[config.mk]
export PLATFORM = asap7
export DESIGN_NAME = vram_arbiter_flat
export DESIGN_NICKNAME = d
export VERILOG_FILES = /design/src/rtl/vram_arbiter_pkg.sv /design/src/rtl/vram_arbiter_if.sv /design/src/rtl/vram_arbiter_return_pipe.sv /design/src/rtl/vram_arbiter.sv /design/src/flat_wrapper.sv
export SDC_FILE = /design/constraint.sdc
export NUM_CORES = 1
export LEC_CHECK = 0
export ABC_AREA = 0
export BUFFER_PORTS_ARGS = -buffer_cell BUFx2_ASAP7_75t_R
export CAP_MARGIN = 20
export CORE_AREA = 1.5 1.5 12.4 12.6
export CORNER = TC
export CTS_CLUSTER_DIAMETER = 5
export CTS_CLUSTER_SIZE = 25
export DETAILED_ROUTE_END_ITERATION = 7
export DIE_AREA = 0 0 13.9 14.1
export HOLD_SLACK_MARGIN = 3.0
export PLACE_DENSITY = 0.58
export REMOVE_ABC_BUFFERS = 1
export SLEW_MARGIN = 20
export SYNTH_ARGS = -nofsm -noshare
export SYNTH_HDL_FRONTEND = slang
export SYNTH_SLANG_ARGS = --single-unit
[constraint.sdc]
# times in ps, capacitances in fF
create_clock -name clk -period 819 [get_ports clk]
set_input_delay 163.8 -clock clk [delete_from_list [all_inputs] [get_ports clk]]
set_output_delay 163.8 -clock clk [all_outputs]
set_load 0.5 [all_outputs]
[src/rtl/vram_arbiter_pkg.sv]
// vram_pkg: owner/tag types and default widths shared by the VRAM arbiter slice.
package vram_pkg;
    localparam int VRAM_ADDR_W = 17;
    localparam int VRAM_DATA_W = 8;
    localparam int VRAM_RD_LAT = 3;
    typedef enum logic [1:0] {OWN_NONE, OWN_DISP, OWN_DRW} owner_e;
    typedef struct packed {
        owner_e owner;
        logic   is_read;
    } tag_t;
endpackage

[src/rtl/vram_arbiter_if.sv]
// vram_arbiter_if: display, draw-engine and RAM-side signals of the VRAM arbiter.
interface vram_arbiter_if #(
    parameter int ADDR_W = vram_pkg::VRAM_ADDR_W,
    parameter int DATA_W = vram_pkg::VRAM_DATA_W
);
    logic              disp_req;
    logic [ADDR_W-1:0] disp_addr;
    logic [DATA_W-1:0] disp_data;
    logic              disp_valid;
    logic              drw_valid;
    logic              drw_ready;
    logic              drw_we;
    logic [ADDR_W-1:0] drw_addr;
    logic [DATA_W-1:0] drw_wdata;
    logic [DATA_W-1:0] drw_rdata;
    logic              drw_rvalid;
    logic              drw_starve;
    logic              drw_starve_clr;
    logic              ram_en;
    logic              ram_we;
    logic [ADDR_W-1:0] ram_addr;
    logic [DATA_W-1:0] ram_wdata;
    logic [DATA_W-1:0] ram_rdata;
    modport slave (
        input  disp_req, disp_addr, drw_valid, drw_we, drw_addr, drw_wdata, drw_starve_clr, ram_rdata,
        output disp_data, disp_valid, drw_ready, drw_rdata, drw_rvalid, drw_starve,
        output ram_en, ram_we, ram_addr, ram_wdata
    );
    modport master (
        output disp_req, disp_addr, drw_valid, drw_we, drw_addr, drw_wdata, drw_starve_clr, ram_rdata,
        input  disp_data, disp_valid, drw_ready, drw_rdata, drw_rvalid, drw_starve,
        input  ram_en, ram_we, ram_addr, ram_wdata
    );
endinterface

[src/rtl/vram_arbiter_return_pipe.sv]
// vram_return_pipe: tracks each RAM access through the read latency and steers the
// returned word to the display or draw port.
module vram_return_pipe
    import vram_pkg::*;
#(
    parameter int DATA_W = VRAM_DATA_W
) (
    input  logic              clk,
    input  logic              rst,
    input  tag_t              tag,
    input  logic [DATA_W-1:0] ram_rdata,
    output logic [DATA_W-1:0] disp_data,
    output logic              disp_valid,
    output logic [DATA_W-1:0] drw_rdata,
    output logic              drw_rvalid
);
    tag_t t0, t1;
    logic disp_hit, drw_hit;
    always_comb begin
        disp_hit = t1.owner == OWN_DISP && t1.is_read;
        drw_hit  = t1.owner == OWN_DRW && t1.is_read;
    end
    // t0 rides alongside the RAM strobe, t1 alongside the RAM read data
    always_ff @(posedge clk) begin
        if (!rst) begin
            t0         <= '0;
            t1         <= '0;
            disp_valid <= 1'b0;
            drw_rvalid <= 1'b0;
            disp_data  <= '0;
            drw_rdata  <= '0;
        end else begin
            t0         <= tag;
            t1         <= t0;
            disp_valid <= disp_hit;
            drw_rvalid <= drw_hit;
            if (disp_hit) disp_data <= ram_rdata;
            if (drw_hit) drw_rdata <= ram_rdata;
        end
    end
endmodule

[src/rtl/vram_arbiter.sv]
// vram_arbiter: fixed-priority sharing of one pixel RAM between VGA scanout and the
// drawing engine, with a sticky flag for a starved drawer.
module vram_arbiter
    import vram_pkg::*;
#(
    parameter int ADDR_W     = VRAM_ADDR_W,
    parameter int DATA_W     = VRAM_DATA_W,
    parameter int STARVE_LIM = 1024
) (
    input logic          clk,
    input logic          rst,
    vram_arbiter_if.slave bus
);
    logic              drw_win, stall;
    logic [ADDR_W-1:0] addr_sel;
    logic [15:0]       stall_cnt, stall_nxt;
    tag_t              tag;
    assign bus.drw_ready = !bus.disp_req;
    always_comb begin
        drw_win     = bus.drw_valid && !bus.disp_req;
        stall       = bus.drw_valid && bus.disp_req;
        addr_sel    = bus.disp_req ? bus.disp_addr : bus.drw_addr;
        tag.owner   = bus.disp_req ? OWN_DISP : drw_win ? OWN_DRW : OWN_NONE;
        tag.is_read = bus.disp_req || !bus.drw_we;
        stall_nxt   = (bus.drw_starve_clr || !stall) ? '0 : stall_cnt + 16'(stall_cnt != '1);
    end
    always_ff @(posedge clk) begin
        if (!rst) begin
            bus.ram_en     <= 1'b0;
            bus.ram_we     <= 1'b0;
            bus.ram_addr   <= '0;
            bus.ram_wdata  <= '0;
            bus.drw_starve <= 1'b0;
            stall_cnt      <= '0;
        end else begin
            bus.ram_en     <= bus.disp_req || bus.drw_valid;
            bus.ram_we     <= drw_win && bus.drw_we;
            bus.ram_addr   <= addr_sel;
            bus.ram_wdata  <= bus.drw_wdata;
            stall_cnt      <= stall_nxt;
            bus.drw_starve <= !bus.drw_starve_clr && (bus.drw_starve || stall_nxt >= 16'(STARVE_LIM));
        end
    end
    vram_return_pipe #(.DATA_W(DATA_W)) u_ret (
        .clk       (clk),
        .rst       (rst),
        .tag       (tag),
        .ram_rdata (bus.ram_rdata),
        .disp_data (bus.disp_data),
        .disp_valid(bus.disp_valid),
        .drw_rdata (bus.drw_rdata),
        .drw_rvalid(bus.drw_rvalid)
    );
endmodule

[src/flat_wrapper.sv]
// flat-port wrapper written by rule: the top's interface ports become plain ports
module vram_arbiter_flat import vram_pkg::*;
#(
    parameter int ADDR_W     = VRAM_ADDR_W,
    parameter int DATA_W     = VRAM_DATA_W,
    parameter int STARVE_LIM = 1024
)
  (clk, rst, bus_disp_req, bus_disp_addr, bus_drw_valid, bus_drw_we, bus_drw_addr, bus_drw_wdata, bus_drw_starve_clr, bus_ram_rdata, bus_disp_data, bus_disp_valid, bus_drw_ready, bus_drw_rdata, bus_drw_rvalid, bus_drw_starve, bus_ram_en, bus_ram_we, bus_ram_addr, bus_ram_wdata);
  vram_arbiter_if #(.ADDR_W(ADDR_W), .DATA_W(DATA_W)) bus_i ();
  input logic clk;
  input logic rst;
  input wire logic [$bits(bus_i.disp_req)-1:0] bus_disp_req;
  input wire logic [$bits(bus_i.disp_addr)-1:0] bus_disp_addr;
  input wire logic [$bits(bus_i.drw_valid)-1:0] bus_drw_valid;
  input wire logic [$bits(bus_i.drw_we)-1:0] bus_drw_we;
  input wire logic [$bits(bus_i.drw_addr)-1:0] bus_drw_addr;
  input wire logic [$bits(bus_i.drw_wdata)-1:0] bus_drw_wdata;
  input wire logic [$bits(bus_i.drw_starve_clr)-1:0] bus_drw_starve_clr;
  input wire logic [$bits(bus_i.ram_rdata)-1:0] bus_ram_rdata;
  output wire logic [$bits(bus_i.disp_data)-1:0] bus_disp_data;
  output wire logic [$bits(bus_i.disp_valid)-1:0] bus_disp_valid;
  output wire logic [$bits(bus_i.drw_ready)-1:0] bus_drw_ready;
  output wire logic [$bits(bus_i.drw_rdata)-1:0] bus_drw_rdata;
  output wire logic [$bits(bus_i.drw_rvalid)-1:0] bus_drw_rvalid;
  output wire logic [$bits(bus_i.drw_starve)-1:0] bus_drw_starve;
  output wire logic [$bits(bus_i.ram_en)-1:0] bus_ram_en;
  output wire logic [$bits(bus_i.ram_we)-1:0] bus_ram_we;
  output wire logic [$bits(bus_i.ram_addr)-1:0] bus_ram_addr;
  output wire logic [$bits(bus_i.ram_wdata)-1:0] bus_ram_wdata;
  assign bus_i.disp_req = bus_disp_req;
  assign bus_i.disp_addr = bus_disp_addr;
  assign bus_i.drw_valid = bus_drw_valid;
  assign bus_i.drw_we = bus_drw_we;
  assign bus_i.drw_addr = bus_drw_addr;
  assign bus_i.drw_wdata = bus_drw_wdata;
  assign bus_i.drw_starve_clr = bus_drw_starve_clr;
  assign bus_i.ram_rdata = bus_ram_rdata;
  assign bus_disp_data = bus_i.disp_data;
  assign bus_disp_valid = bus_i.disp_valid;
  assign bus_drw_ready = bus_i.drw_ready;
  assign bus_drw_rdata = bus_i.drw_rdata;
  assign bus_drw_rvalid = bus_i.drw_rvalid;
  assign bus_drw_starve = bus_i.drw_starve;
  assign bus_ram_en = bus_i.ram_en;
  assign bus_ram_we = bus_i.ram_we;
  assign bus_ram_addr = bus_i.ram_addr;
  assign bus_ram_wdata = bus_i.ram_wdata;
  vram_arbiter #(.ADDR_W(ADDR_W), .DATA_W(DATA_W), .STARVE_LIM(STARVE_LIM)) u_core (.clk(clk), .rst(rst), .bus(bus_i));
endmodule
[asap7_excerpts/config.mk]
# Excerpt of asap7/config.mk
# The design's config.mk overrides what is set with ?=.
export DONT_USE_CELLS          = *x1p*_ASAP7* *xp*_ASAP7*
export DONT_USE_CELLS          += SDF* ICG*
export IO_PLACER_H             ?= M4
export IO_PLACER_V             ?= M5
export PLACE_DENSITY ?= 0.60
export MIN_ROUTING_LAYER       ?= M2
export MIN_CLK_ROUTING_LAYER   ?= M4
export MAX_ROUTING_LAYER       ?= M7
[asap7_excerpts/tech.lef]
# Excerpt of asap7/lef/asap7_tech_1x_201209.lef
LAYER M2
  TYPE ROUTING ;
  DIRECTION HORIZONTAL ;
  WIDTH 0.018 ;
  PITCH 0.045 0.036 ;
END M2
LAYER M3
  TYPE ROUTING ;
  DIRECTION VERTICAL ;
  PITCH 0.036 ;
  WIDTH 0.018 ;
END M3
LAYER M4
  TYPE ROUTING ;
  DIRECTION HORIZONTAL ;
  PITCH 0.048 ;
  WIDTH 0.024 ;
END M4
LAYER M5
  TYPE ROUTING ;
  DIRECTION VERTICAL ;
  PITCH 0.048 ;
  WIDTH 0.024 ;
END M5
LAYER M6
  TYPE ROUTING ;
  DIRECTION HORIZONTAL ;
  PITCH 0.064 ;
  WIDTH 0.032 ;
END M6
LAYER M7
  TYPE ROUTING ;
  DIRECTION VERTICAL ;
  PITCH 0.064 ;
  WIDTH 0.032 ;
  TYPE ROUTING ;
  DIRECTION VERTICAL ;
END M7
# Excerpt of asap7/lef/asap7sc7p5t_28_R_1x_220121a.lef
SITE asap7sc7p5t
  CLASS CORE ;
  SIZE 0.054 BY 0.270 ;
END asap7sc7p5t
[asap7_excerpts/setRC.tcl]
# Excerpt of asap7/setRC.tcl
# kohm/um and fF/um, for estimates until the routed wires are extracted.
set_layer_rc -layer M2 -resistance 4.62311E-02 -capacitance 1.84542E-01
set_layer_rc -layer M3 -resistance 3.63251E-02 -capacitance 1.53955E-01
set_layer_rc -layer M4 -resistance 2.03083E-02 -capacitance 1.89434E-01
set_layer_rc -layer M5 -resistance 1.93005E-02 -capacitance 1.71593E-01
set_layer_rc -layer M6 -resistance 1.18619E-02 -capacitance 1.76146E-01
set_layer_rc -layer M7 -resistance 1.25311E-02 -capacitance 1.47030E-01
set_wire_rc -signal -resistance 3.23151E-02 -capacitance 1.73323E-01
set_wire_rc -clock -resistance 5.13971E-02 -capacitance 1.44549E-01
[asap7_excerpts/cells.lib]
/* Parts of the Liberty data used for synthesis and timing (excerpt, values as in the source).
   Cells: for some kinds of gate, the type with the most total area after synthesis of the first
   run. It also covers part of the worst setup path after layout of the first run. Some of that
   path's arcs have their delay table, in full. The other tables are samples, cut to their first
   index points. Units and nominal conditions, the same in each file, are given once. Other cells,
   attributes and tables are omitted. */
/* asap7/lib/NLDM/asap7sc7p5t_INVBUF_RVT_TT_nldm_220122.lib.gz */
library (asap7sc7p5t_INVBUF_RVT_TT_nldm_211120) {
  delay_model : table_lookup;
  capacitive_load_unit (1,ff);
  leakage_power_unit : "1pW";
  time_unit : "1ps";
  voltage_unit : "1V";
  input_threshold_pct_fall : 50;
  input_threshold_pct_rise : 50;
  nom_temperature : 25;
  nom_voltage : 0.7;
  output_threshold_pct_fall : 50;
  output_threshold_pct_rise : 50;
  slew_lower_threshold_pct_fall : 10;
  slew_lower_threshold_pct_rise : 10;
  slew_upper_threshold_pct_fall : 90;
  slew_upper_threshold_pct_rise : 90;
  operating_conditions (PVT_0P7V_25C) {
    process : 1;
    temperature : 25;
    voltage : 0.7;
  }
  lu_table_template (delay_template_7x7_x1) {
    variable_1 : input_net_transition;
    variable_2 : total_output_net_capacitance;
  }
  cell (BUFx2_ASAP7_75t_R) {
    area : 0.0729;
    pin (Y) {
      direction : output;
      function : "A";
      timing () {
        related_pin : "A";
        timing_sense : positive_unate;
        timing_type : combinational;
        cell_rise (delay_template_7x7_x1) {
          index_1 ("5, 10, 20, 40, 80, 160, 320");
          index_2 ("1.44, 2.88, 5.76, 11.52, 23.04, 46.08, 92.16");
          values ( \
            "17.1391, 20.4947, 26.5415, 38.1179, 60.9729, 106.576, 197.685", \
            "18.9382, 22.2233, 28.3809, 39.8884, 62.7182, 108.327, 199.436", \
            "22.2077, 25.515, 31.5351, 43.0399, 65.9169, 111.526, 202.637", \
            "27.6291, 31.04, 37.1229, 48.6769, 71.4952, 117.088, 208.215", \
            "34.9755, 38.488, 44.615, 56.2311, 79.1033, 124.755, 215.846", \
            "44.65, 48.4698, 54.6971, 66.3408, 89.2373, 135.164, 226.117", \
            "56.8816, 61.3067, 67.9985, 79.7046, 102.412, 148.057, 239.265" \
          );
        }
        cell_fall (delay_template_7x7_x1) {
          index_1 ("5, 10, 20, 40, 80, 160, 320");
          index_2 ("1.44, 2.88, 5.76, 11.52, 23.04, 46.08, 92.16");
          values ( \
            "18.469, 21.5177, 26.7805, 36.4587, 55.2937, 92.8053, 167.651", \
            "20.1543, 23.2247, 28.4881, 38.1668, 57.0363, 94.5265, 169.396", \
            "23.8343, 26.8191, 32.0155, 41.7962, 60.6564, 98.2173, 173.081", \
            "30.2713, 33.4216, 38.7057, 48.4234, 67.1997, 104.667, 179.54", \
            "39.1506, 42.5447, 48.1008, 57.9234, 76.8625, 114.324, 189.127", \
            "51.4428, 55.2048, 61.1634, 71.2342, 90.1515, 127.804, 202.553", \
            "67.8243, 72.1925, 78.8022, 89.4095, 108.375, 145.638, 220.33" \
          );
        }
      }
    }
    pin (A) {
      direction : input;
      capacitance : 0.534279;
    }
  }
  cell (INVx1_ASAP7_75t_R) {
    area : 0.04374;
    leakage_power () {
      value : 51.1588;
    }
    pin (Y) {
      direction : output;
      function : "!A";
      timing () {
        related_pin : "A";
        timing_sense : negative_unate;
        timing_type : combinational;
        cell_rise (delay_template_7x7_x1) {
          index_1 ("5, 10, 20, 40, 80, 160, 320");
          index_2 ("0.72, 1.44, 2.88, 5.76, 11.52, 23.04, 46.08");
          values ( \
            "6.90715, 9.84125, 15.5755, 26.9756, 49.6911, 95.0852, 185.841", \
            "8.69936, 11.6159, 17.3129, 28.738, 51.4415, 96.774, 187.526", \
            "11.5932, 15.2686, 21.1646, 32.4575, 55.0418, 100.506, 191.151", \
            "15.6899, 20.6986, 28.2361, 39.9619, 62.513, 107.798, 198.791", \
            "21.0838, 28.1233, 38.7407, 54.3196, 77.9532, 123.03, 213.516", \
            "28.5652, 38.3047, 53.061, 74.7708, 106.1, 154.007, 243.749", \
            "38.8422, 52.0426, 72.259, 102.852, 146.785, 210.057, 305.864" \
          );
        }
      }
    }
    pin (A) {
      direction : input;
      capacitance : 0.619928;
    }
  }
}
/* asap7/lib/NLDM/asap7sc7p5t_SEQ_RVT_TT_nldm_220123.lib */
library (asap7sc7p5t_SEQ_RVT_TT_nldm_220123) {
  power_lut_template (passive_power_template_7x1) {
    variable_1 : input_transition_time;
  }
  cell (DFFHQNx1_ASAP7_75t_R) {
    area : 0.2916;
    leakage_power () {
      value : 229.737;
    }
    pin (QN) {
      direction : output;
      function : "IQN";
    }
    pin (CLK) {
      direction : input;
      capacitance : 0.474736;
      internal_power () {
        when : "(!D * !QN)";
        fall_power (passive_power_template_7x1) {
          index_1 ("5, 10, 20");
          values ( \
            "0.573837, 0.570405, 0.564506" \
          );
        }
      }
    }
    pin (D) {
      direction : input;
      capacitance : 0.558822;
    }
    ff (IQN,IQNN) {
      clocked_on : "CLK";
      next_state : "!D";
    }
  }
}
/* asap7/lib/NLDM/asap7sc7p5t_SIMPLE_RVT_TT_nldm_211120.lib.gz */
library (asap7sc7p5t_SIMPLE_RVT_TT_nldm_211120) {
  power_lut_template (power_template_7x7_x1) {
    variable_1 : input_transition_time;
    variable_2 : total_output_net_capacitance;
  }
  cell (AND2x2_ASAP7_75t_R) {
    area : 0.08748;
    leakage_power () {
      value : 149.786;
    }
    pin (Y) {
      direction : output;
      function : "(A * B)";
      internal_power () {
        related_pin : "B";
        rise_power (power_template_7x7_x1) {
          index_1 ("5, 10");
          index_2 ("1.44, 2.88, 5.76");
          values ( \
            "0.175097, 0.183024, 0.191141", \
            "0.171715, 0.179555, 0.187858" \
          );
        }
      }
    }
    pin (A) {
      direction : input;
      capacitance : 0.483326;
    }
    pin (B) {
      direction : input;
      capacitance : 0.526322;
    }
  }
}
Yosys cells after proc, flatten, opt, wreduce, memory -nomap -nowiden
Cells that the tools add are included.

Register bits after elaboration: 68. Bits of input ports: 56. Output and inout bits: 47. Word-level logic and storage cells: 40.

Add/sub/neg operators: 1. $lt $le $gt $ge: 1. Equal/unequal tests: 3. Multiplexer cells: 4. Bitwise operators: 1. Reductions and logical operators: 15.

Operator list (number): 2-to-1 mux 17 bit (1); adder 16 x 1 -> 16 bit (1); greater-or-equal comparator 16 x 11 -> 1 bit (second input constant) (1); 2-to-1 mux 16 bit (1); != test 16 bit (second input constant) (1); logical AND 1 bit (6); logical NOT 1 bit (4); logical OR 1 bit (4); == test 2 x 1 -> 1 bit (second input constant) (1); == test 2 bit (second input constant) (1); 2-to-1 mux 2 bit (1); OR reduction 2 bit (1); 2-to-1 mux 1 bit (1); NOT 1 bit (1).

Depth between registers and ports, before layout
Gate-level depths: netlist of the first run.

Word-level depth: 7. Depth in mapped cells: 6. Depth with buffers taken out: 5.

Modules after synthesis
Synthesis of the first run repeated with hierarchy kept, for this count alone.

Cell total of the unflattened synthesis: 308. Area total of the unflattened synthesis: 40.489 um2.

Modules (own cells, without submodules): vram_arbiter (times used 1, cells an instance 210, area an instance 26.900 um2, seq. area each 12.830 um2); vram_return_pipe (times used 1, cells an instance 98, area an instance 13.589 um2, seq. area each 6.998 um2).

Least setup slack after synthesis of the first run
No wires, ideal clock.

Path type: input port to output port. From: input port bus_disp_req. To: output port bus_drw_ready. Data arrival time: 199.6 ps. Data required time: 655.2 ps. Path slack: 455.6 ps. Cell stages on the path: 2. Path buffers: 1. Path through: INVx1 -> BUFx2.

Longest elaborated chain between the ends: 1.

Ends and longest elaborated chain: from (decl) (RTL line flat_wrapper.sv:12) `input wire logic [$bits(bus_i.disp_req)-1:0] bus_disp_req;`; logical NOT 1 bit (RTL line vram_arbiter.sv:18) `assign bus.drw_ready = !bus.disp_req;`; to (decl) (RTL line flat_wrapper.sv:22) `output wire logic [$bits(bus_i.drw_ready)-1:0] bus_drw_ready;`.

No other way between the ends.

Worst setup path in the final report of the first run
Ends and elaborated chain as after synthesis.

Cells and area after synthesis of the first run, for the excerpt's cell types
Instances and area: DFFHQNx1 (number 68, area 19.829 um2); AND2x2 (number 54, area 4.724 um2); INVx1 (number 60, area 2.624 um2); BUFx2 (number 15, area 1.094 um2); types not in the excerpt (21) (number 119, area 12.364 um2); all cells (number 316, area 40.634 um2).

Slew, load and delay along the final worst setup path of the first run
Loads are pin plus wire capacitance. Wire resistance can move a delay away from a plain table lookup.

Path type: input port to output port. Input arrival: 163.8 ps.

Arc by arc: BUFx2 (pins A -> Y, edge in and out fall -> fall, wire delay to the input 0.0 ps, input slew 0.1 ps, fanout 21, load 12.35 fF, cell delay 35.4 ps); INVx1 (pins A -> Y, edge in and out fall -> rise, wire delay to the input 1.3 ps, input slew 48.8 ps, fanout 20, load 14.21 fF, cell delay 74.1 ps); BUFx2 (pins A -> Y, edge in and out rise -> rise, wire delay to the input 5.1 ps, input slew 137.8 ps, fanout 1, load 0.75 fF, cell delay 40.2 ps).

Data arrival time: 319.9 ps. Data required time: 655.2 ps. Path slack: 335.3 ps.

==> results of run 1 <==
==> stage by stage <==
stage | utilization, % | area [um^2] | power, mW | std cells
floorplan | - | 39.5 | 0.114 | 301
CTS | 43.5 | 51.0 | 0.191 | 498
global route | 43.5 | 51.0 | 0.195 | 498
global placement | 42.1 | 49.3 | 0.124 | 483
detailed placement | 42.1 | 49.3 | 0.124 | 483
finish | 43.5 | 51.0 | 0.189 | 498
==> state kept, by name (all words and copies together), names as in the netlist, 3 cells and up <==
register and flops:
u_core.bus.ram_addr 17, u_core.u_ret.disp_data 8, u_core.bus.ram_wdata 8, u_core.u_ret.drw_rdata 8
u_core.u_ret.t0 3, u_core.u_ret.t1 3, u_core.stall_cnt 16
==> synthesized netlist by cell type <==
library cell and count:
OR2x2_ASAP7_75t_R 1, AOI21x1_ASAP7_75t_R 2, BUFx2_ASAP7_75t_R 15, NAND2x1_ASAP7_75t_R 19, DFFHQNx1_ASAP7_75t_R 68, NOR3x1_ASAP7_75t_R 1
AND2x4_ASAP7_75t_R 1, AO21x1_ASAP7_75t_R 23, AND3x1_ASAP7_75t_R 8, NOR3x2_ASAP7_75t_R 1, OR3x2_ASAP7_75t_R 1, AND5x1_ASAP7_75t_R 1
AND2x2_ASAP7_75t_R 54, INVx1_ASAP7_75t_R 60, OR3x1_ASAP7_75t_R 7, OR4x1_ASAP7_75t_R 3, XNOR2x2_ASAP7_75t_R 5, OA21x2_ASAP7_75t_R 7
OAI21x1_ASAP7_75t_R 2, OA211x2_ASAP7_75t_R 19, OR5x1_ASAP7_75t_R 2, XOR2x2_ASAP7_75t_R 2, AOI211x1_ASAP7_75t_R 2, AND3x2_ASAP7_75t_R 1
NOR2x1_ASAP7_75t_R 11
==> power by group <==
part           internal [mW]  leakage, nW  switching [mW]
sequential             0.101         15.2         0.00118
combinational         0.0112         28.9         0.00693
clock                 0.0367         2.10          0.0323
==> per-layer routing <==
| layer | up-vias | global-route usage [%] | wire length [um] |
|---|---|---|---|
| M4 | 43 | 3.75 | 110 |
| M5 | 0 | 2.21 | 33 |
| M1 | 1180 | - | - |
| M3 | 156 | 8.41 | 319 |
| M7 | - | 0 | 0 |
| M6 | 0 | 0 | 0 |
| M2 | 1354 | 10.8 | 316 |
==> area by class of cell <==
class,count,share of cell area (%)
Sequential cell,68,38.9
Multi-Input combinational cell,173,33.5
Timing Repair Buffer,102,14.6
Clock buffer,15,3.34
Tap cell,80,4.57
Inverter,60,5.14
==> worst max-delay path, delay by kind of cell <==
family / cells / cell delay [ps]
buffers and inverters: 3 / 150
==> cell families (layout without fill, tap and decap cells) <==
group / after synthesis / count (layout) / share of synthesized area (%)
AOI/OAI and AO/OA: 55 / 55 / 14.2
DFF: 68 / 68 / 48.8
and+or+nand+nor: 111 / 111 / 25.1
xor gates and xnor gates: 7 / 7 / 2.76
buffers and inverters: 75 / 177 / 9.15
==> cell usage in the layout (no fill, tap or decap) <==
cell                  Yosys  routed
NOR3x2_ASAP7_75t_R        1       1
AO21x1_ASAP7_75t_R       23      23
OR2x2_ASAP7_75t_R         1       1
INVx1_ASAP7_75t_R        60      60
NAND2x1_ASAP7_75t_R      19      19
AND2x2_ASAP7_75t_R       54      54
NOR2x1_ASAP7_75t_R       11      11
XNOR2x2_ASAP7_75t_R       5       5
AND3x1_ASAP7_75t_R        8       8
BUFx10_ASAP7_75t_R        0       2
OR4x1_ASAP7_75t_R         3       3
OR5x1_ASAP7_75t_R         2       2
NOR3x1_ASAP7_75t_R        1       1
AOI21x1_ASAP7_75t_R       2       2
BUFx4_ASAP7_75t_R         0       9
AND5x1_ASAP7_75t_R        1       1
AND3x2_ASAP7_75t_R        1       1
OR3x2_ASAP7_75t_R         1       1
OA21x2_ASAP7_75t_R        7       7
OR3x1_ASAP7_75t_R         7       7
AOI211x1_ASAP7_75t_R      2       2
DFFHQNx1_ASAP7_75t_R     68      68
XOR2x2_ASAP7_75t_R        2       2
OAI21x1_ASAP7_75t_R       2       2
AND2x4_ASAP7_75t_R        1       1
BUFx2_ASAP7_75t_R        15     104
BUFx4f_ASAP7_75t_R        0       2
OA211x2_ASAP7_75t_R      19      19
==> path summary, 6_finish.rpt <==
kind,slack (ps),endpoint,start
worst max-delay path,335,bus_drw_ready,bus_disp_req
worst min-delay path,47,u_core.u_ret.t1[2]$_SDFF_PN0_,u_core.u_ret.t0[2]$_SDFF_PP0_
worst max register to register,519,u_core.stall_cnt[13]$_SDFF_PN0_,u_core.stall_cnt[6]$_SDFF_PN0_
worst min register to register,47,u_core.u_ret.t1[2]$_SDFF_PN0_,u_core.u_ret.t0[2]$_SDFF_PP0_
==> Flow_metrics.wiki, run 1 <==
{| class="wikitable"
! Metric !! Value
|-
| Count of inserted antenna diode cells || 0
|-
| Gp weighted congestion || 0.525
|-
| Number of buffers on the longest clock path || 2
|-
| Post-CTS sizing || 0
|-
| CTS buffer count || 9
|-
| Number of global-route vias before repair || 2690
|-
| Violation count after the first detailed-route iteration || 54
|-
| Count of distinct cell types in the synthesized netlist || 25
|-
| Core ar. || 117 um^2
|-
| Synth-to-Final Area Change || 25.5%
|-
| Cell types occupying the most area after synthesis || DFFHQNx1_ASAP7_75t_R 49%, AND2x2_ASAP7_75t_R 12%, INVx1_ASAP7_75t_R 6.5%
|-
| Category of the worst setup path launch point || input port
|-
| Detailed-placement wirelength estimate || 590 um
|-
| Die H || 14.1 um
|-
| Number of failing setup endpoints in the final timing report || 0
|-
| CTS Hold Buffers Added || 0
|-
| Num Clock Sinks || 68
|-
| RSZ-0062 raised after global routing || no
|-
| Final worst-path cycle share || 59.1%
|-
| Classification of the worst setup path || in2out
|-
| Pwr Density || 3710 nW/um^2
|-
| Crit path cell chain || BUFx2 > INVx1 > BUFx2
|-
| Hold WS || 46.9 ps
|-
| Clock tree from TritonCTS || built
|-
| Headroom to the max-slew limit || 52.8%
|-
| Final routed DRC violation total || 0
|-
| Pin count of the biggest net entering global routing || 48
|-
| Final setup skew || 3.37 ps
|-
| Fill cell total of the finished layout || 580
|-
| Htree depth || 3
|-
| Final count of hold timing violations || 0
|-
| Residual antenna-violating net count after detailed routing || 0
|-
| Most used cell along the critical path || BUFx2_ASAP7_75t_R
|-
| Endpoint required time on the critical path || 655 ps
|-
| Number of ports placed on the die boundary || 103
|-
| Die footprint || 196 um^2
|-
| Status || finished clean
|-
| Number of buffer cells added on primary ports || 102
|-
| Data arrival, critical path || 320 ps
|-
| Peak fanout along the critical path || 21
|-
| Setup Buffers After CTS || 0
|-
| Synthesized flop and latch total || 68
|-
| Standard cell with the maximum stage delay on the critical path || INVx1_ASAP7_75t_R
|-
| Post-Synthesis Cells || 316
|-
| Fraction of the yosys area taken by sequential cells || 48.8%
|-
| Grt ovf || 0
|-
| Number of max-cap violations || 0
|-
| Via count normalized by instance count || 5.49
|-
| Layout cell share with drive strength beyond 1 || 50.0%
|-
| Final max-slew violation count || 0
|-
| Starting density of the core || 34.7%
|-
| Worst R2R Path Depth || 5
|-
| Register area || 19.8 um^2
|-
| TritonRoute pass-1 iters || 2
|-
| Total Wirelength || 779 um
|-
| CP max stage delay || 74 ps
|-
| Routed len/inst || 1.56 um
|-
| Later-pin clock latency in the skew report || 61 ps
|-
| Synthesized area divided by synthesized cell count || 0.129 um^2
|-
| Final period demand of the worst path || 484 ps
|-
| Cell depth of the worst hold path || 1
|-
| Post-route worst setup slack || 335 ps
|-
| Clk pin slew, worst setup/hold paths || 20 ps
|-
| Global-route wire length before repair || 1270 um
|-
| Peak clock frequency supported by timing || 2.07 GHz
|-
| Number of nets in the layout || 470
|-
| Placement Setup Slack || 335 ps
|-
| Die Width || 13.9 um
|-
| Worst voltage drop across the vdd grid || 1.56 mV
|-
| All-Layer GR Usage || 5.05%
|-
| Actual transition at the worst max-transition pin || 151 ps
|-
| Setup TNS || 0 ps
|-
| Mapped cell area || 40.6 um^2
|-
| Yosys warning total || 1
|-
| Cell accounting for the most synthesized area || DFFHQNx1_ASAP7_75t_R
|-
| Post-synth top area share || 48.8%
|-
| CP Capture Type || output pin
|-
| Number of rows in the core area || 40
|-
| Library cell used as clock root buffer || BUFx4_ASAP7_75t_R
|-
| Leakage power || 46.1 nW
|-
| Combined area of the multi-input logic cells || 17.1 um^2
|-
| Via count || 2733
|-
| Type of the most critical hold path || reg2reg
|}
Note: power is estimated with default switching activity, not from simulation.
==> inputs of run 2 (changes only) <==
==> constraint.sdc (replaced) <==
# times in ps, capacitances in fF
create_clock -name clk -period 460 [get_ports clk]
set_input_delay 92 -clock clk [delete_from_list [all_inputs] [get_ports clk]]
set_output_delay 92 -clock clk [all_outputs]
set_load 0.5 [all_outputs]
==> Flow_metrics.wiki, run 2 (synthesis gave the netlist of run 1 again) <==
{| class="wikitable"
! Metric !! Value
|-
| Final worst-path cycle share || 65.6%
|-
| Via count || 2758
|-
| CTS buffer count || 9
|-
| Leakage power || 47.3 nW
|-
| Pin count of the biggest net entering global routing || 47
|-
| Clk pin slew, worst setup/hold paths || 23 ps
|-
| # placed instances || 485
|-
| CP Capture Type || flip-flop
|-
| Status || finished clean
|-
| Peak clock frequency supported by timing || 3.31 GHz
|-
| RR Startpoint || u_core.stall_cnt[2]$_SDFF_PN0_
|-
| Final routed DRC violation total || 0
|-
| Number of buffer cells added on primary ports || 102
|-
| Die Width || 13.9 um
|-
| Number of global-route vias before repair || 2619
|-
| Die H || 14.1 um
|-
| Num Clock Sinks || 68
|-
| Count of inserted antenna diode cells || 0
|-
| Number of failing setup endpoints in the final timing report || 0
|-
| Fill cell total of the finished layout || 606
|-
| Pwr Density || 7100 nW/um^2
|-
| Post-route M2 wirelength || 333 um
|-
| Number of nets in the layout || 472
|-
| Actual transition at the worst max-transition pin || 149 ps
|-
| Final period demand of the worst path || 302 ps
|-
| Final max-slew violation count || 0
|-
| Setup TNS || 0 ps
|-
| Htree depth || 3
|-
| Final count of hold timing violations || 0
|-
| Post-CTS sizing || 0
|-
| Residual antenna-violating net count after detailed routing || 0
|-
| Number of buffers on the longest clock path || 2
|-
| Synth-to-Final Area Change || 27.4%
|-
| CTS Hold Buffers Added || 0
|-
| Layout cell share with drive strength beyond 1 || 50.4%
|-
| RSZ-0062 raised after global routing || no
|-
| Total Wirelength || 792 um
|-
| Headroom to the max-slew limit || 53.3%
|-
| TritonRoute pass-1 iters || 3
|-
| Hold WS || 41.2 ps
|-
| Global-route wire length before repair || 1240 um
|-
| Worst voltage drop across the vdd grid || 2.89 mV
|-
| Leading cell types in the layout, fill and taps excluded || 102 x BUFx2_ASAP7_75t_R, 68 x DFFHQNx1_ASAP7_75t_R, 60 x INVx1_ASAP7_75t_R
|-
| All-Layer GR Usage || 4.98%
|-
| Number of rows in the core area || 40
|-
| Setup Buffers After CTS || 0
|-
| Number of ports placed on the die boundary || 103
|-
| Post-route insts no fill || 501
|-
| Grt ovf || 0
|-
| Gp weighted congestion || 0.518
|-
| Final setup skew || 3.38 ps
|-
| DR top layer || M5
|-
| Endpoint required time on the critical path || 510 ps
|-
| Worst hold start || bus_drw_we
|-
| Number of flip-flops under the largest register name || 17
|-
| Detailed-placement wirelength estimate || 612 um
|-
| Type of the most critical hold path || in2reg
|-
| Most common cell after layout, fill and taps aside || BUFx2_ASAP7_75t_R
|-
| Die footprint || 196 um^2
|-
| Combined area of the multi-input logic cells || 17.1 um^2
|-
| Via count normalized by instance count || 5.50
|-
| Worst setup path start || u_core.stall_cnt[2]$_SDFF_PN0_
|-
| Number of max-cap violations || 0
|-
| WL M4 || 111 um
|-
| Core ar. || 117 um^2
|-
| Routed len/inst || 1.58 um
|-
| Library cell used as clock root buffer || BUFx4_ASAP7_75t_R
|-
| Violation count after the first detailed-route iteration || 27
|-
| Registers with the most flip-flops || u_core.bus.ram_addr: 17 flops, u_core.stall_cnt: 16 flops
|-
| Later-pin clock latency in the skew report || 61 ps
|-
| Category of the worst setup path launch point || flip-flop
|-
| Data arrival, critical path || 352 ps
|-
| Classification of the worst setup path || reg2reg
|-
| Clock tree from TritonCTS || built
|-
| Starting density of the core || 34.7%
|-
| Register area || 19.8 um^2
|-
| Amount of wire on M3 after detailed routing || 305 um
|-
| Total design power || 0.368 mW
|-
| Post-route cell area || 51.8 um^2
|-
| Total placed instance area || 49.5 um^2
|-
| Peak fanout along the critical path || 8
|-
| Most flops, register || u_core.bus.ram_addr
|}
## run 2: changes by cell type in the layout (fill, tap and decap cells not counted), sizes merged
cell / before / now
INV: 60 / 63
## run 2: per-layer routing
metal  vias up  GRT usage, %
M5           0          2.42
M1        1185             -
M2        1371          10.8
M4          43          3.75
M3         159          7.97
M6           0             0
M7           -             0
## run 2: path summary, 6_finish.rpt
path                                                         to  cells after the start  slack [ps]
worst max-delay path            u_core.stall_cnt[13]$_SDFF_PN0_                      5         158
worst min-delay path              u_core.u_ret.t0[0]$_SDFF_PN0_                      2          41
worst max register to register  u_core.stall_cnt[13]$_SDFF_PN0_                      5         158
worst min register to register    u_core.u_ret.t1[1]$_SDFF_PN0_                      1          47
## run 2: final cells by class
type	count	area share, %
sequential	68	38.3
tap	80	4.51
multi-input combinational	173	33.0
clock buffer	13	3.92
clock inverter	3	0.479
timing repair buffer	104	14.7
inverter	60	5.07
## run 2: power breakdown
group / switching, mW / internal, mW
logic: 0.0124 / 0.0203
clock network: 0.0646 / 0.0892
registers: 0.00213 / 0.179
total: 0.0792 / 0.288
## run 2: through the flow
stage / setup WS (ps) / util (%)
finish: 158 / 44.2
global route: 153 / 44.2
CTS: 160 / 44.2
detailed placement: 158 / 42.2
global placement: 158 / 42.2
floorplan: 173 / -
## run 2: worst max-delay path, stage by stage (launching register included)
cell and delay (ps):
DFFHQNx1_ASAP7_75t_R 68, OR4x1_ASAP7_75t_R 49, OR3x2_ASAP7_75t_R 48, OR5x1_ASAP7_75t_R 64, XOR2x2_ASAP7_75t_R 42, AND2x4_ASAP7_75t_R 18
==> inputs of run 3 (changes only) <==
==> constraint.sdc (replaced) <==
# times in ps, capacitances in fF
create_clock -name clk -period 290 [get_ports clk]
set_input_delay 58 -clock clk [delete_from_list [all_inputs] [get_ports clk]]
set_output_delay 58 -clock clk [all_outputs]
set_load 0.5 [all_outputs]
==> Flow_metrics.wiki, run 3 (synthesis gave the netlist of run 1 again) <==
{| class="wikitable"
! Metric !! Value
|-
| Amount of wire on M3 after detailed routing || 303 um
|-
| RSZ-0062 raised after global routing || no
|-
| Gp weighted congestion || 0.509
|-
| Hold WS || 12.5 ps
|-
| CP Capture Type || flip-flop
|-
| Worst voltage drop across the vdd grid || 6.02 mV
|-
| Switch Pwr || 0.128 mW
|-
| Violation count after the first detailed-route iteration || 17
|-
| CTS buffer count || 9
|-
| Final max-slew violation count || 0
|-
| Synth-to-Final Area Change || 30.0%
|-
| Number of nets in the layout || 486
|-
| Number of rows in the core area || 40
|-
| Final routed DRC violation total || 0
|-
| Pwr Density || 10700 nW/um^2
|-
| Leading cell types in the layout, fill and taps excluded || 103 x BUFx2_ASAP7_75t_R, 68 x DFFHQNx1_ASAP7_75t_R, 60 x INVx1_ASAP7_75t_R
|-
| Headroom to the max-slew limit || 54.1%
|-
| Leakage power || 49.7 nW
|-
| CP max stage delay || 62 ps
|-
| Via count normalized by instance count || 5.43
|-
| All-Layer GR Usage || 5.30%
|-
| Data arrival, critical path || 324 ps
|-
| Grt ovf || 0
|-
| Classification of the worst setup path || reg2reg
|-
| Cell depth of the worst hold path || 2
|-
| Worst R2R Path Depth || 5
|-
| Htree depth || 3
|-
| Final setup skew || 3.43 ps
|-
| Final worst-path cycle share || 94.6%
|-
| Starting density of the core || 34.7%
|-
| Clk pin slew, worst setup/hold paths || 23 ps
|-
| Most flops, register || u_core.bus.ram_addr
|-
| Detailed-placement wirelength estimate || 638 um
|-
| Core ar. || 117 um^2
|-
| Number of failing setup endpoints in the final timing report || 0
|-
| Total Wirelength || 814 um
|-
| Actual transition at the worst max-transition pin || 147 ps
|-
| Routed len/inst || 1.58 um
|-
| Total internal power || 0.439 mW
|-
| Post-CTS sizing || 0
|-
| Endpoint required time on the critical path || 340 ps
|-
| Peak fanout along the critical path || 7
|-
| Standard cell with the maximum stage delay on the critical path || OR4x1_ASAP7_75t_R
|-
| Type of the most critical hold path || in2reg
|-
| Registers with the most flip-flops || u_core.bus.ram_addr: 17 flops, u_core.stall_cnt: 16 flops
|-
| Crit path cell chain || OR4x1 > NOR3x2 > AOI211x1 > XNOR2x2 > AND2x2
|-
| Num Clock Sinks || 68
|-
| Peak clock frequency supported by timing || 3.64 GHz
|-
| Number of ports placed on the die boundary || 103
|-
| Die footprint || 196 um^2
|-
| Combinational group share of total power || 9.4%
|-
| Portion of total power attributed to the clock network || 40.0%
|-
| Number of buffer cells added on primary ports || 102
|-
| Setup TNS || 0 ps
|-
| Most common cell after layout, fill and taps aside || BUFx2_ASAP7_75t_R
|-
| Final period demand of the worst path || 274 ps
|-
| Pin count of the biggest net entering global routing || 47
|-
| Layout cell share with drive strength beyond 1 || 52.0%
|-
| Global-route wire length before repair || 1320 um
|-
| Via count || 2798
|-
| Residual antenna-violating net count after detailed routing || 0
|-
| # placed instances || 498
|-
| Number of buffers on the longest clock path || 2
|-
| WL M4 || 102 um
|-
| Post-route M2 wirelength || 359 um
|-
| Number of flip-flops under the largest register name || 17
|-
| Sequential power share || 50.6%
|-
| Post-route insts no fill || 515
|-
| Category of the worst setup path launch point || flip-flop
|-
| Status || finished clean
|-
| Die H || 14.1 um
|-
| TritonRoute pass-1 iters || 2
|-
| Switching part of the total power || 22.5%
|-
| Final count of hold timing violations || 0
|-
| Count of inserted antenna diode cells || 0
|-
| Clock tree from TritonCTS || built
|-
| Number of global-route vias before repair || 2781
|-
| Number of max-cap violations || 0
|-
| Later-pin clock latency in the skew report || 62 ps
|-
| Die Width || 13.9 um
|-
| Library cell used as clock root buffer || BUFx4_ASAP7_75t_R
|}
## run 3: critical path, delay by kind of cell (launching register included)
kind / cells / cell delay (ps)
AND/OR/NAND/NOR: 3 / 111
flip-flops: 1 / 56
AO/OA/AOI/OAI: 1 / 52
XOR/XNOR: 1 / 42
## run 3: per-stage QoR
stage / worst slack [ps] / util, % / power [mW] / area (um^2)
after floorplan: 3.28 / - / 0.323 / 39.5
after global placement: 17.2 / 43.2 / 0.352 / 50.7
after detailed placement: 14.6 / 43.2 / 0.352 / 50.7
after CTS: 16.0 / 45.0 / 0.572 / 52.8
after global routing: 3.93 / 45.1 / 0.584 / 52.8
final: 15.6 / 45.1 / 0.567 / 52.8
## run 3: area by class of cell
cell class	count	area, um^2
tap	80	2.33
multi-input combinational	173	17.1
clock inverter	3	0.277
inverter	60	2.62
fill	639	64.4
clock buffer	13	1.79
sequential	68	19.8
timing repair buffer	118	8.88
## run 3: final timing paths
kind                                                            to                            start  slack (ps)
worst min register to register       u_core.u_ret.t1[2]$_SDFF_PN0_    u_core.u_ret.t0[2]$_SDFF_PP0_          49
worst max register to register      u_core.stall_cnt[6]$_SDFF_PN0_  u_core.stall_cnt[14]$_SDFF_PN0_          16
worst max-delay path                u_core.stall_cnt[6]$_SDFF_PN0_  u_core.stall_cnt[14]$_SDFF_PN0_          16
worst min-delay path            u_core.bus.ram_wdata[6]$_SDFF_PN0_                 bus_drw_wdata[6]          12
## run 3: timing repair
item / CTS / global route
hold buffers: 0 / 1
endpoints found under the hold margin: 0 / 1
setup buffers: 0 / 0
## run 3: power groups by stage
| stage | Clock [mW] | Sequential (mW) | Combinational [mW] |
|---|---|---|---|
| final | 0.227 | 0.287 | 0.0533 |
| after global routing | 0.239 | 0.287 | 0.0570 |
| after CTS | 0.231 | 0.287 | 0.0541 |
| after detailed placement | 0 | 0.298 | 0.0540 |
| after global placement | 0 | 0.298 | 0.0537 |
| after floorplan | 0 | 0.298 | 0.0247 |
## run 3: per-layer routing
metal	part of all wire, %	GRT usage, %
M2	44	11.6
M3	37	8.22
M4	13	3.65
M5	5.9	3.17
M6	0	0
M7	0	0
